File: config.mk
export PLATFORM = asap7
export DESIGN_NAME = instr_fetch_unit
export DESIGN_NICKNAME = d
export VERILOG_FILES = /design/src/rtl/instr_fetch_unit_pkg.sv /design/src/rtl/instr_fetch_unit_branch_resolve.sv /design/src/rtl/instr_fetch_unit.sv
export SDC_FILE = /design/constraint.sdc
export NUM_CORES = 1
export LEC_CHECK = 0
export ABC_AREA = 0
export ABC_CLOCK_PERIOD_IN_PS = 730
export BUFFER_PORTS_ARGS = -buffer_cell BUFx2_ASAP7_75t_R
export CORE_MARGIN = 2
export CORE_UTILIZATION = 47
export CORNER = TC
export CTS_BUF_LIST = BUFx4_ASAP7_75t_R
export DETAILED_ROUTE_END_ITERATION = 7
export PLACE_DENSITY = 0.81
export SYNTH_ARGS = -nofsm -noshare
export SYNTH_HDL_FRONTEND = slang
export SYNTH_SLANG_ARGS = --single-unit
File: constraint.sdc
# times in ps, capacitances in fF
create_clock -name clock -period 730 [get_ports clock]
set_clock_uncertainty 10 [all_clocks]
set_input_delay 109.5 -clock clock [delete_from_list [all_inputs] [get_ports clock]]
set_output_delay 109.5 -clock clock [all_outputs]
set_load 1 [all_outputs]
File: src/rtl/instr_fetch_unit_pkg.sv
// rtl/instr_fetch_unit_pkg.sv - shared encodings and defaults for the instruction fetch unit
package instr_fetch_unit_pkg;

  localparam int ADDR_W_DEF  = 21;
  localparam int INSTR_W_DEF = 32;

  // Must match the control unit's pcControl outputs.
  typedef enum logic [2:0] {
    PC_SEQ = 3'd0,
    PC_JMP = 3'd1,
    PC_JE  = 3'd2,
    PC_JNE = 3'd3,
    PC_JB  = 3'd4,
    PC_JA  = 3'd5,
    PC_JBE = 3'd6,
    PC_JAE = 3'd7
  } pc_ctrl_t;

  typedef logic [1:0] state_t;

  localparam state_t ST_FETCH  = 2'd0;
  localparam state_t ST_ISSUE  = 2'd1;
  localparam state_t ST_UPDATE = 2'd2;
  localparam state_t ST_HALT   = 2'd3;

endpackage

File: src/rtl/instr_fetch_unit_branch_resolve.sv
// rtl/instr_fetch_unit_branch_resolve.sv - combinational branch condition resolver
module instr_fetch_unit_branch_resolve
  import instr_fetch_unit_pkg::*;
(
  input  logic [2:0] pc_control,
  input  logic       zero_flag,
  input  logic       below_flag,
  output logic       taken
);

  always_comb begin
    taken = 1'b0;
    case (pc_control)
      PC_SEQ:  taken = 1'b0;
      PC_JMP:  taken = 1'b1;
      PC_JE:   taken = zero_flag;
      PC_JNE:  taken = !zero_flag;
      PC_JB:   taken = below_flag;
      PC_JA:   taken = !below_flag && !zero_flag;
      PC_JBE:  taken = below_flag || zero_flag;
      PC_JAE:  taken = !below_flag;
      default: taken = 1'b0;
    endcase
  end

endmodule

File: src/rtl/instr_fetch_unit.sv
// rtl/instr_fetch_unit.sv - PC owner and fetch FSM; IFU_BRANCH_COUNT_EN adds a taken-branch counter
module instr_fetch_unit
  import instr_fetch_unit_pkg::*;
#(
  parameter int                ADDR_W   = ADDR_W_DEF,
  parameter logic [ADDR_W-1:0] RESET_PC = '0,
  parameter int                INSTR_W  = INSTR_W_DEF
) (
  input  logic               clock,
  input  logic               reset,
  output logic               mem_req,
  output logic [ADDR_W-1:0]  mem_addr,
  input  logic               mem_ready,
  input  logic [INSTR_W-1:0] mem_data,
  output logic [INSTR_W-1:0] instruction,
  output logic               instr_valid,
  output logic [ADDR_W-1:0]  pc,
  input  logic [2:0]         pc_control,
  input  logic [ADDR_W-1:0]  jump_target,
  input  logic               zero_flag,
  input  logic               below_flag,
  input  logic               halt,
  input  logic               exec_done,
`ifdef IFU_BRANCH_COUNT_EN
  output logic [15:0]        branch_count,
`endif
  output logic               halted
);

  state_t state;
  logic   active;
  logic   taken;

  instr_fetch_unit_branch_resolve u_branch_resolve (
    .pc_control (pc_control),
    .zero_flag  (zero_flag),
    .below_flag (below_flag),
    .taken      (taken)
  );

  // active keeps mem_req low in the first cycle after reset is sampled.
  assign mem_req  = (state == ST_FETCH) && active;
  assign mem_addr = pc;
  assign halted   = (state == ST_HALT);

  always_ff @(posedge clock) begin
    if (!reset) begin
      state       <= ST_FETCH;
      pc          <= RESET_PC;
      instruction <= '0;
      instr_valid <= 1'b0;
      active      <= 1'b0;
    end else begin
      active <= 1'b1;
      case (state)
        ST_FETCH: begin
          if (mem_req && mem_ready) begin
            instruction <= mem_data;
            instr_valid <= 1'b1;
            state       <= ST_ISSUE;
          end
        end
        ST_ISSUE: begin
          if (exec_done) state <= ST_UPDATE;
        end
        ST_UPDATE: begin
          instr_valid <= 1'b0;
          if (halt) begin
            state <= ST_HALT;
          end else begin
            pc    <= taken ? jump_target : pc + 1'b1;
            state <= ST_FETCH;
          end
        end
        ST_HALT: instr_valid <= 1'b0;
        default: state <= ST_FETCH;
      endcase
    end
  end

`ifdef IFU_BRANCH_COUNT_EN
  always_ff @(posedge clock) begin
    if (!reset) begin
      branch_count <= '0;
    end else if (state == ST_UPDATE && !halt && taken && pc_control != PC_SEQ
                 && branch_count != 16'hFFFF) begin
      branch_count <= branch_count + 16'd1;
    end
  end
`endif

endmodule

File: asap7_excerpts/config.mk
# From asap7/config.mk (excerpt)
# A value set with ?= is a default, which the design's own settings replace.
export DONT_USE_CELLS          = *x1p*_ASAP7* *xp*_ASAP7*
export DONT_USE_CELLS          += SDF* ICG*
export MIN_ROUTING_LAYER       ?= M2
export MIN_CLK_ROUTING_LAYER   ?= M4
export MAX_ROUTING_LAYER       ?= M7
File: asap7_excerpts/tech.lef
# From asap7/lef/asap7_tech_1x_201209.lef (excerpt)
LAYER M2
  TYPE ROUTING ;
  DIRECTION HORIZONTAL ;
  WIDTH 0.018 ;
  PITCH 0.045 0.036 ;
END M2
LAYER M3
  TYPE ROUTING ;
  DIRECTION VERTICAL ;
  PITCH 0.036 ;
  WIDTH 0.018 ;
END M3
LAYER M4
  TYPE ROUTING ;
  DIRECTION HORIZONTAL ;
  PITCH 0.048 ;
  WIDTH 0.024 ;
END M4
LAYER M5
  TYPE ROUTING ;
  DIRECTION VERTICAL ;
  PITCH 0.048 ;
  WIDTH 0.024 ;
END M5
LAYER M6
  TYPE ROUTING ;
  DIRECTION HORIZONTAL ;
  PITCH 0.064 ;
  WIDTH 0.032 ;
END M6
LAYER M7
  TYPE ROUTING ;
  DIRECTION VERTICAL ;
  PITCH 0.064 ;
  WIDTH 0.032 ;
  TYPE ROUTING ;
  DIRECTION VERTICAL ;
END M7
# From asap7/lef/asap7sc7p5t_28_R_1x_220121a.lef (excerpt)
SITE asap7sc7p5t
  CLASS CORE ;
  SIZE 0.054 BY 0.270 ;
END asap7sc7p5t
File: asap7_excerpts/setRC.tcl
# From asap7/setRC.tcl (excerpt)
# Resistance in kohm and capacitance in fF, per um of wire. Final timing uses extracted values instead.
set_layer_rc -layer M2 -resistance 4.62311E-02 -capacitance 1.84542E-01
set_layer_rc -layer M3 -resistance 3.63251E-02 -capacitance 1.53955E-01
set_layer_rc -layer M4 -resistance 2.03083E-02 -capacitance 1.89434E-01
set_layer_rc -layer M5 -resistance 1.93005E-02 -capacitance 1.71593E-01
set_layer_rc -layer M6 -resistance 1.18619E-02 -capacitance 1.76146E-01
set_layer_rc -layer M7 -resistance 1.25311E-02 -capacitance 1.47030E-01
set_wire_rc -signal -resistance 3.23151E-02 -capacitance 1.73323E-01
set_wire_rc -clock -resistance 5.13971E-02 -capacitance 1.44549E-01
File: asap7_excerpts/cells.lib
/* Parts of the Liberty data used for synthesis and timing (excerpt, values as in the source).
   Cells: for some kinds of gate, the type with the most instances after synthesis (run 1). It also
   covers part of the worst setup path after layout (run 1). Delay tables are given for some arcs of
   that path. Units and nominal conditions, the same in each file, are given once. Everything else
   is left out. */
/* asap7/lib/NLDM/asap7sc7p5t_AO_RVT_TT_nldm_211120.lib.gz */
library (asap7sc7p5t_AO_RVT_TT_nldm_211120) {
  delay_model : table_lookup;
  capacitive_load_unit (1,ff);
  leakage_power_unit : "1pW";
  time_unit : "1ps";
  voltage_unit : "1V";
  nom_temperature : 25;
  nom_voltage : 0.7;
  operating_conditions (PVT_0P7V_25C) {
    process : 1;
    temperature : 25;
    voltage : 0.7;
  }
  cell (AO21x1_ASAP7_75t_R) {
    area : 0.08748;
    leakage_power () {
      value : 121.333;
    }
    pin (Y) {
      direction : output;
      function : "(A1 * A2) + (B)";
    }
    pin (A1) {
      direction : input;
      capacitance : 0.556025;
      rise_capacitance : 0.556025;
      fall_capacitance : 0.547479;
    }
    pin (A2) {
      direction : input;
      capacitance : 0.57002;
      rise_capacitance : 0.57002;
      fall_capacitance : 0.56961;
    }
    pin (B) {
      direction : input;
      capacitance : 0.570737;
      rise_capacitance : 0.56451;
      fall_capacitance : 0.570737;
    }
  }
}
/* asap7/lib/NLDM/asap7sc7p5t_INVBUF_RVT_TT_nldm_220122.lib.gz */
library (asap7sc7p5t_INVBUF_RVT_TT_nldm_211120) {
  lu_table_template (delay_template_7x7_x1) {
    variable_1 : input_net_transition;
    variable_2 : total_output_net_capacitance;
  }
  cell (BUFx2_ASAP7_75t_R) {
    area : 0.0729;
    pin (Y) {
      direction : output;
      function : "A";
      timing () {
        related_pin : "A";
        timing_sense : positive_unate;
        timing_type : combinational;
        cell_rise (delay_template_7x7_x1) {
          index_1 ("5, 10, 20, 40, 80, 160, 320");
          index_2 ("1.44, 2.88, 5.76, 11.52, 23.04, 46.08, 92.16");
          values ( \
            "17.1391, 20.4947, 26.5415, 38.1179, 60.9729, 106.576, 197.685", \
            "18.9382, 22.2233, 28.3809, 39.8884, 62.7182, 108.327, 199.436", \
            "22.2077, 25.515, 31.5351, 43.0399, 65.9169, 111.526, 202.637", \
            "27.6291, 31.04, 37.1229, 48.6769, 71.4952, 117.088, 208.215", \
            "34.9755, 38.488, 44.615, 56.2311, 79.1033, 124.755, 215.846", \
            "44.65, 48.4698, 54.6971, 66.3408, 89.2373, 135.164, 226.117", \
            "56.8816, 61.3067, 67.9985, 79.7046, 102.412, 148.057, 239.265" \
          );
        }
      }
    }
    pin (A) {
      direction : input;
      capacitance : 0.534279;
      rise_capacitance : 0.534279;
      fall_capacitance : 0.53423;
    }
  }
  cell (INVx1_ASAP7_75t_R) {
    area : 0.04374;
    leakage_power () {
      value : 51.1588;
    }
    pin (Y) {
      direction : output;
      function : "!A";
    }
    pin (A) {
      direction : input;
      capacitance : 0.619928;
      rise_capacitance : 0.619928;
      fall_capacitance : 0.619647;
    }
  }
}
/* asap7/lib/NLDM/asap7sc7p5t_SEQ_RVT_TT_nldm_220123.lib */
library (asap7sc7p5t_SEQ_RVT_TT_nldm_220123) {
  lu_table_template (delay_template_7x7) {
    variable_1 : input_net_transition;
    variable_2 : total_output_net_capacitance;
  }
  cell (DFFHQNx1_ASAP7_75t_R) {
    area : 0.2916;
    leakage_power () {
      value : 229.737;
    }
    pin (QN) {
      direction : output;
      function : "IQN";
      timing () {
        related_pin : "CLK";
        timing_sense : non_unate;
        timing_type : rising_edge;
        cell_rise (delay_template_7x7) {
          index_1 ("5, 10, 20, 40, 80, 160, 320");
          index_2 ("0.72, 1.44, 2.88, 5.76, 11.52, 23.04, 46.08");
          values ( \
            "46.8856, 51.7585, 59.6949, 73.0025, 96.6372, 142.289, 233.065", \
            "48.6113, 53.4897, 61.4278, 74.7336, 98.3684, 144.016, 234.801", \
            "51.8696, 56.7494, 64.6866, 77.9935, 101.628, 147.28, 238.056", \
            "57.2704, 62.1524, 70.0953, 83.3979, 107.046, 152.682, 243.462", \
            "64.7174, 69.5804, 77.5282, 90.8352, 114.478, 160.117, 250.894", \
            "74.8327, 79.7006, 87.6505, 100.964, 124.6, 170.263, 261.046", \
            "88.0252, 92.9301, 100.866, 114.184, 137.832, 183.475, 274.383" \
          );
        }
      }
    }
    pin (CLK) {
      direction : input;
      capacitance : 0.474736;
      rise_capacitance : 0.474467;
      fall_capacitance : 0.474736;
    }
    pin (D) {
      direction : input;
      capacitance : 0.558822;
      rise_capacitance : 0.558822;
      fall_capacitance : 0.555706;
    }
    ff (IQN,IQNN) {
      clocked_on : "CLK";
      next_state : "!D";
    }
  }
}
/* asap7/lib/NLDM/asap7sc7p5t_SIMPLE_RVT_TT_nldm_211120.lib.gz */
library (asap7sc7p5t_SIMPLE_RVT_TT_nldm_211120) {
  lu_table_template (delay_template_7x7_x1) {
    variable_1 : input_net_transition;
    variable_2 : total_output_net_capacitance;
  }
  cell (AND3x1_ASAP7_75t_R) {
    area : 0.08748;
    pin (Y) {
      direction : output;
      function : "(A * B * C)";
      timing () {
        related_pin : "B";
        timing_sense : positive_unate;
        timing_type : combinational;
        cell_rise (delay_template_7x7_x1) {
          index_1 ("5, 10, 20, 40, 80, 160, 320");
          index_2 ("0.72, 1.44, 2.88, 5.76, 11.52, 23.04, 46.08");
          values ( \
            "22.9573, 26.7061, 33.1734, 44.982, 67.8443, 113.285, 204.001", \
            "24.1001, 27.8392, 34.2918, 46.1185, 68.9829, 114.424, 205.138", \
            "26.3619, 30.0796, 36.5231, 48.3377, 71.2109, 116.645, 207.375", \
            "30.2558, 34.1009, 40.6426, 52.5282, 75.4107, 120.863, 211.598", \
            "36.0929, 39.9638, 46.6283, 58.6928, 81.8073, 127.282, 218.033", \
            "44.0733, 48.1499, 54.9234, 67.0659, 90.2441, 136.11, 226.82", \
            "55.2132, 59.7234, 66.812, 79.244, 102.313, 148.075, 239.221" \
          );
        }
      }
    }
    pin (A) {
      direction : input;
      capacitance : 0.589755;
      rise_capacitance : 0.589102;
      fall_capacitance : 0.589755;
    }
    pin (B) {
      direction : input;
      capacitance : 0.553015;
      rise_capacitance : 0.553015;
      fall_capacitance : 0.541101;
    }
    pin (C) {
      direction : input;
      capacitance : 0.55229;
      rise_capacitance : 0.55229;
      fall_capacitance : 0.539277;
    }
  }
}
---- The excerpt's cells in the synthesized netlist (run 1) ----
instances and area
  cell              number  area (µm²)
  AO21x1            69      6.036
  INVx1             65      2.843
  DFFHQNx1          57      16.621
  BUFx2             44      3.208
  AND3x1            13      1.137
  other types (22)  116     12.568
  all cells         364     42.413

---- Slew, load and delay along the final worst setup path (run 1) ----
Loads are pin plus wire capacitance. Wire resistance can move a delay away from a plain table lookup.
start of the path
  path kind ............................... register to output
  clock arrival at the launching flip-flop .. 60.5 ps
arcs
  cell      timing arc  transitions  wire delay to the input (ps)  input slew (ps)  fanout  output load (fF)  cell delay (ps)
  DFFHQNx1  CLK->QN     rise->rise   0.0                           20.9             6       4.91              74.0
  AND3x1    B->Y        rise->rise   0.4                           56.0             1       0.70              32.5
  BUFx3     A->Y        rise->rise   0.1                           13.4             34      24.38             45.6
  BUFx2     A->Y        rise->rise   8.2                           85.4             1       1.23              35.1
at the end point
  data arrival time ....................... 256.5 ps
  data required time ...................... 610.5 ps
  slack ................................... 354.0 ps

==> reports/metrics.cfg, run 1 <==
[status]
run_status = finished clean

[power]
power_per_unit_of_standard_cell_area_nw_per_um2 = 3865
max_ir_drop_vdd_mv = 1.398
static-leakage-power_nw = 49.69

[critical_path]
crit_path_end_kind = primary output
timing.reg2reg.setup_slack_ps = 377
worst_endpoint_data_arrival_time_ps = 257
worstSetupPathType = register to primary output
origin_of_the_worst_setup_path = state[1]$_SDFFE_PN0P_
timing.critical_path.fanout_max = 34
regToRegStartpoint = mem_addr[4]$_SDFFE_PN0P_
timing.reg2reg.worst_path_depth = 6
critical_path.startpoint_type = register
crit_required_ps = 611

[place]
detailed_placer_s_ending_hpwl_um = 878.5
place_congestion = 0.5210
cell_area_after_placement_um2 = 51.41
numPortBuffers = 139
post-place-ws_ps = 342.9

[floorplan]
floorplan.rows = 34
core_area_um2 = 86.26
initial_cell_density_of_the_core = 0.4917
full_die_area_um2 = 182.2
fp.dieH_um = 13.50
ios = 140
die_x_um = 13.50

[routing]
wire_per_inst_um = 2.096
drtAntennaViolNets = 0
vias = 3702
drt-initial-drc-count = 150
avgViaCountPerCell = 6.805
drt_pass1_iterations = 3
detail_route.drc_violations = 0
wirelength_um = 1140

[sta]
grt_setup_unrepaired = no
maxSlewViolCount = 0
relSlewSlack = 0.3094
post-route-period-util = 0.5151
timing.fmax_mhz = 2659
final.min_clock_period_ps = 376.0
worst_slack_ps = 354.0
tightestPinTransition_ps = 221.0
hold-worst-slack_ps = 61.21
setup_viol = 0
hold_vio_cnt_final = 0
final.setup.tns_ps = 0

[synth]
netlist.top_cell.by_area = DFFHQNx1
top_area_cell_type_share_of_the_netlist_area = 0.3919
synth.cell_area_um2 = 42.41
syn-mean-instance-area_um2 = 0.1165
synthesis.instances = 364
synth.lib_cells_used.distinct = 27
dominantRegCellSynth = DFFHQNx1
synth_nets = 427
synth.yosys.warnings = 1
ys_async_sr_fraction = 0
synth_sequential_area_ratio = 0.3919
synth-seq-cells = 57
netlist_top_cells_area = DFFHQNx1, AO21x1, OA211x2, BUFx2, INVx1

[clock_network]
tritoncts = built
clock_transition_at_the_register_clock_pins_on_the_worst_setup_and_hold_paths_after_cts_ps = 22
h-tree-depth = 3
clock-sinks = 57
holdBufCountCts = 0
postCtsSetupRepairBufs = 0
clk_root_buffer_cell = BUFx4
clk_latency_ps = 61
cts-buffers-inserted = 9
cts_buffer_depth = 2
post_cts.resized_instances = 0

[final_layout]
final_net_count = 534
mostFrequentLayoutCell = BUFx2
fraction_of_final_layout_cells_sized_beyond_drive_strength_1 = 0.4601
postLayoutCellArea_um2 = 52.88
insertedDiodeCount = 0
syn_to_final_growth_pct = 24.68
mostFrequentLayoutCells = BUFx2, AO21x1, INVx1

[global_routing]
groute.usage.overall = 0.07391
grt_pass1_wl_um = 1741
grt_remaining_overflow = 0
number_of_global_route_vias_before_repair = 3422
maximum_number_of_pins_on_one_net_before_global_route_repair = 55

[flow_run]
number_of_max_capacitance_violations_reported = 0

[worst_hold_path]
hold_path_class = register to register
min_from = instr_valid$_SDFFE_PN0P_
hold_path_depth = 2

## per-layer routing
layer | track usage | share of wire | routed length, um | up-vias
M5 | 0.03489 | 0.072 | 82 | 2
M6 | 0 | 0 | 0 | 0
M1 | - | - | - | 1445
M7 | 0 | 0 | 0 | -
M3 | 0.1253 | 0.41 | 468 | 297
M4 | 0.04391 | 0.15 | 173 | 78
M2 | 0.1624 | 0.36 | 416 | 1880
## through the flow
stage	utilization	power, mW	std cells
2_1_floorplan	-	0.1316	364
3_3_place_gp	0.5960	0.1436	528
3_5_place_dp	0.5960	0.1441	528
4_1_cts	0.6131	0.2051	544
5_1_grt	0.6131	0.2106	544
6_report	0.6131	0.2044	544
## cell usage after synthesis, drive strengths merged (2+ instances only)
| cell | number |
|---|---|
| XNOR2 | 2 |
| AO32 | 10 |
| OA21 | 10 |
| BUF | 45 |
| OA211 | 36 |
| OR5 | 2 |
| AND4 | 4 |
| NOR2 | 5 |
| AND2 | 8 |
| OR4 | 5 |
| AO21 | 69 |
| INV | 65 |
| AND3 | 13 |
| DFFHQN | 57 |
| OR3 | 11 |
| OAI21 | 5 |
| NAND2 | 6 |
| OR2 | 5 |
| AOI211 | 2 |
## flip-flops by register name, indices dropped and copies added (netlist names)
register,flops
state,2
active,1
instr_valid,1
mem_addr,21
instruction,32
## worst max-delay path, stage by stage, from the launching register on
cell,delay (ps)
DFFHQNx1,74
AND3x1,32
BUFx3,46
BUFx2,35
## final cells by class
class                   count  area, um^2
inverters                  65       2.843
multi-input cells         197       19.65
flip-flops and latches     57       16.62
clock inverters             7      0.5540
repair buffers            141       10.31
fillers                   495       33.37
clock buffers               9      0.9185
well taps                  68       1.983
## logic make-up (layout without fill, tap and decap cells)
| family | after synthesis | in the layout | share of synthesized area |
|---|---|---|---|
| xor+xnor | 2 | 2 | 0.007906 |
| compound gates | 135 | 135 | 0.3262 |
| simple gates | 60 | 60 | 0.1293 |
| buf+inv | 110 | 222 | 0.1447 |
| flops | 57 | 57 | 0.3919 |
## where the power goes
group	internal [mW]	total, mW	switching [mW]
sequential	0.0982	0.100	0.00174
combinational	0.0215	0.0402	0.0187
clock	0.0262	0.0642	0.0380
total	0.146	0.204	0.0584
## final timing paths
| path | end |
|---|---|
| worst max-delay path | mem_req |
| worst min-delay path | instr_valid$_SDFFE_PN0P_ |
| worst max register to register | mem_addr[20]$_SDFFE_PN0P_ |
| worst min register to register | instr_valid$_SDFFE_PN0P_ |
(Power assumes the default switching activity.)
==> inputs of run 2 (changes only) <==
ABC_CLOCK_PERIOD_IN_PS = 308   (was 730)
CORE_UTILIZATION = 46   (was 47)
PLACE_DENSITY = 0.83   (was 0.81)
clock period = 308 ps   (was 730 ps; I/O delays follow)
==> reports/metrics.cfg, run 2 (synthesis results as in run 1) <==
[status]
run_status = finished clean

[routing]
wire_per_inst_um = 2.103  ; +0.34%
detail_route.drc_violations = 0  ; unchanged
drt-initial-drc-count = 60  ; -60%
route.layer.m2.wl_um = 431  ; +3.6%
avgViaCountPerCell = 6.672  ; -1.9%
drt_pass1_iterations = 4  ; +1
vias = 3830  ; +3.5%
wl_m3_um = 521  ; +11%
m4_wirelength_um = 172  ; -0.58%
wirelength_um = 1207  ; +5.9%
drtAntennaViolNets = 0  ; unchanged

[clock_network]
h-tree-depth = 3  ; unchanged
cts-buffers-inserted = 9  ; unchanged
tritoncts = built
clock_transition_at_the_register_clock_pins_on_the_worst_setup_and_hold_paths_after_cts_ps = 22  ; about the same
cts_buffer_depth = 2  ; unchanged
clk_latency_ps = 61  ; about the same
clk_root_buffer_cell = BUFx4
clock-sinks = 57  ; unchanged

[power]
power_per_unit_of_standard_cell_area_nw_per_um2 = 8815  ; +130%
static-leakage-power_nw = 55.68  ; +12%
max_ir_drop_vdd_mv = 3.296  ; +140%

[critical_path]
timing.reg2reg.setup_slack_ps = 1  ; -376 ps
origin_of_the_worst_setup_path = mem_addr[3]$_SDFFE_PN0P_
worstSetupPathType = register to register
crit_required_ps = 355  ; -256 ps
timing.critical_path.fanout_max = 6  ; -82%
crit_path_end_kind = register
regToRegStartpoint = mem_addr[3]$_SDFFE_PN0P_
critical_path.startpoint_type = register
worst_endpoint_data_arrival_time_ps = 354  ; +97 ps

[place]
cell_area_after_placement_um2 = 53.63  ; +4.3%
place_congestion = 0.5324  ; +2.2%
detailed_placer_s_ending_hpwl_um = 939.1  ; +6.9%
post-place-ws_ps = -6.634  ; -349.6 ps
numPortBuffers = 139  ; unchanged

[worst_hold_path]
hold_path_class = input pin to register
min_from = mem_data[13]

[sta]
post-route-period-util = 0.9964
setup_viol = 0  ; unchanged
tightestPinTransition_ps = 99.95  ; -121.0 ps
timing.fmax_mhz = 3259
grt_setup_unrepaired = yes
relSlewSlack = 0.6877  ; +0.3782
maxSlewViolCount = 0  ; unchanged
final.min_clock_period_ps = 306.9
worst_slack_ps = 1.115  ; -352.8 ps
hold_vio_cnt_final = 0  ; unchanged

[floorplan]
floorplan.rows = 34  ; unchanged
full_die_area_um2 = 185.0  ; +1.5%
die_x_um = 13.60  ; +0.76%
initial_cell_density_of_the_core = 0.4861  ; -0.005591
ios = 140  ; unchanged
core_area_um2 = 87.25  ; +1.1%
fp.dieH_um = 13.60  ; +0.76%

[global_routing]
grt_remaining_overflow = 0  ; unchanged
grtUsagem2 = 0.1591  ; -0.003270
gr-usage-m3 = 0.1429  ; +0.01759
fraction_of_m4_tracks_used_by_global_routing = 0.04174  ; -0.002167
maximum_number_of_pins_on_one_net_before_global_route_repair = 46  ; -16%
groute.usage.overall = 0.07692  ; +0.003007
grt_busiest_layer = M2
grt_pass1_wl_um = 1823  ; +4.7%
number_of_global_route_vias_before_repair = 3606  ; +5.4%

[final_layout]
regMostFlops = instruction
multi_input_area_um2 = 19.65  ; unchanged
fraction_of_final_layout_cells_sized_beyond_drive_strength_1 = 0.4941  ; +0.03399
register_area_um2 = 16.62  ; unchanged
mostFrequentLayoutCell = BUFx2
finalCoreUtilization = 0.6399  ; +0.02679
insertedDiodeCount = 0  ; unchanged
mostFrequentLayoutCells = BUFx2, AO21x1, INVx1
filler_cell_count = 475  ; -4.0%
final_net_count = 564  ; +5.6%
max_ffs_per_register = 32  ; unchanged
postLayoutCellArea_um2 = 55.83  ; +5.6%
syn_to_final_growth_pct = 31.63

[flow_run]
number_of_max_capacitance_violations_reported = 0  ; unchanged

==> run 2: changes by cell type in the layout (fill, tap and decap cells not counted), sizes merged <==
cell	change
BUF	+30
==> run 2: worst paths after layout <==
check | endpoint | cells past startpoint
min reg2reg | instr_valid$_SDFFE_PN0P_ | 2
max reg2reg | mem_addr[16]$_SDFFE_PN0P_ | 7
min | instruction[13]$_SDFFE_PN0P_ | 2
max | mem_addr[16]$_SDFFE_PN0P_ | 7
==> run 2: layer usage <==
layer | up-vias | part of all wire
M3 | 298 | 0.43
M4 | 75 | 0.14
M2 | 1950 | 0.36
M1 | 1505 | -
M7 | - | 0
M5 | 2 | 0.066
M6 | 0 | 0.00083
==> run 2: power by group <==
part	internal [mW]	switching [mW]	leakage (nW)
sequential	0.233	0.00360	12.7
combinational	0.0565	0.0468	41.3
clock	0.0617	0.0906	1.69
total	0.351	0.141	55.7
==> run 2: area by class of cell <==
type | count | area share
Inverter | 65 | 0.05119
Clock buffer | 9 | 0.01645
Timing Repair Buffer | 171 | 0.2371
Clock inverter | 7 | 0.009924
Sequential cell | 57 | 0.2977
Multi-Input combinational cell | 197 | 0.3520
Tap cell | 68 | 0.03552
==> run 2: stage by stage <==
step | hold WS [ps] | power [mW] | cells | setup TNS (ps)
finish | 4.078 | 0.4921 | 574 | 0
global route | 0.4516 | 0.5062 | 574 | -5.817
CTS | 3.000 | 0.4928 | 570 | 0
detailed placement | 58.18 | 0.3476 | 550 | -17.22
global placement | 57.95 | 0.3462 | 550 | -5.124
floorplan | 25.59 | 0.3119 | 364 | -25.47
==> run 2: timing repair <==
item	4_1_cts	5_1_grt
hold buffers	1	0
setup buffers	3	4
setup endpoints to repair	4	5
resized for setup	1	1
hold endpoints to repair	1	0
pin swaps	0	6
==> run 2: worst max-delay path, stage by stage, from the launching register on <==
cell      delay, ps
DFFHQNx1         56
OR5x1            55
BUFx6f           23
OR4x1            43
OR3x1            36
OR2x2            27
XNOR2x1          19
AO32x1           32
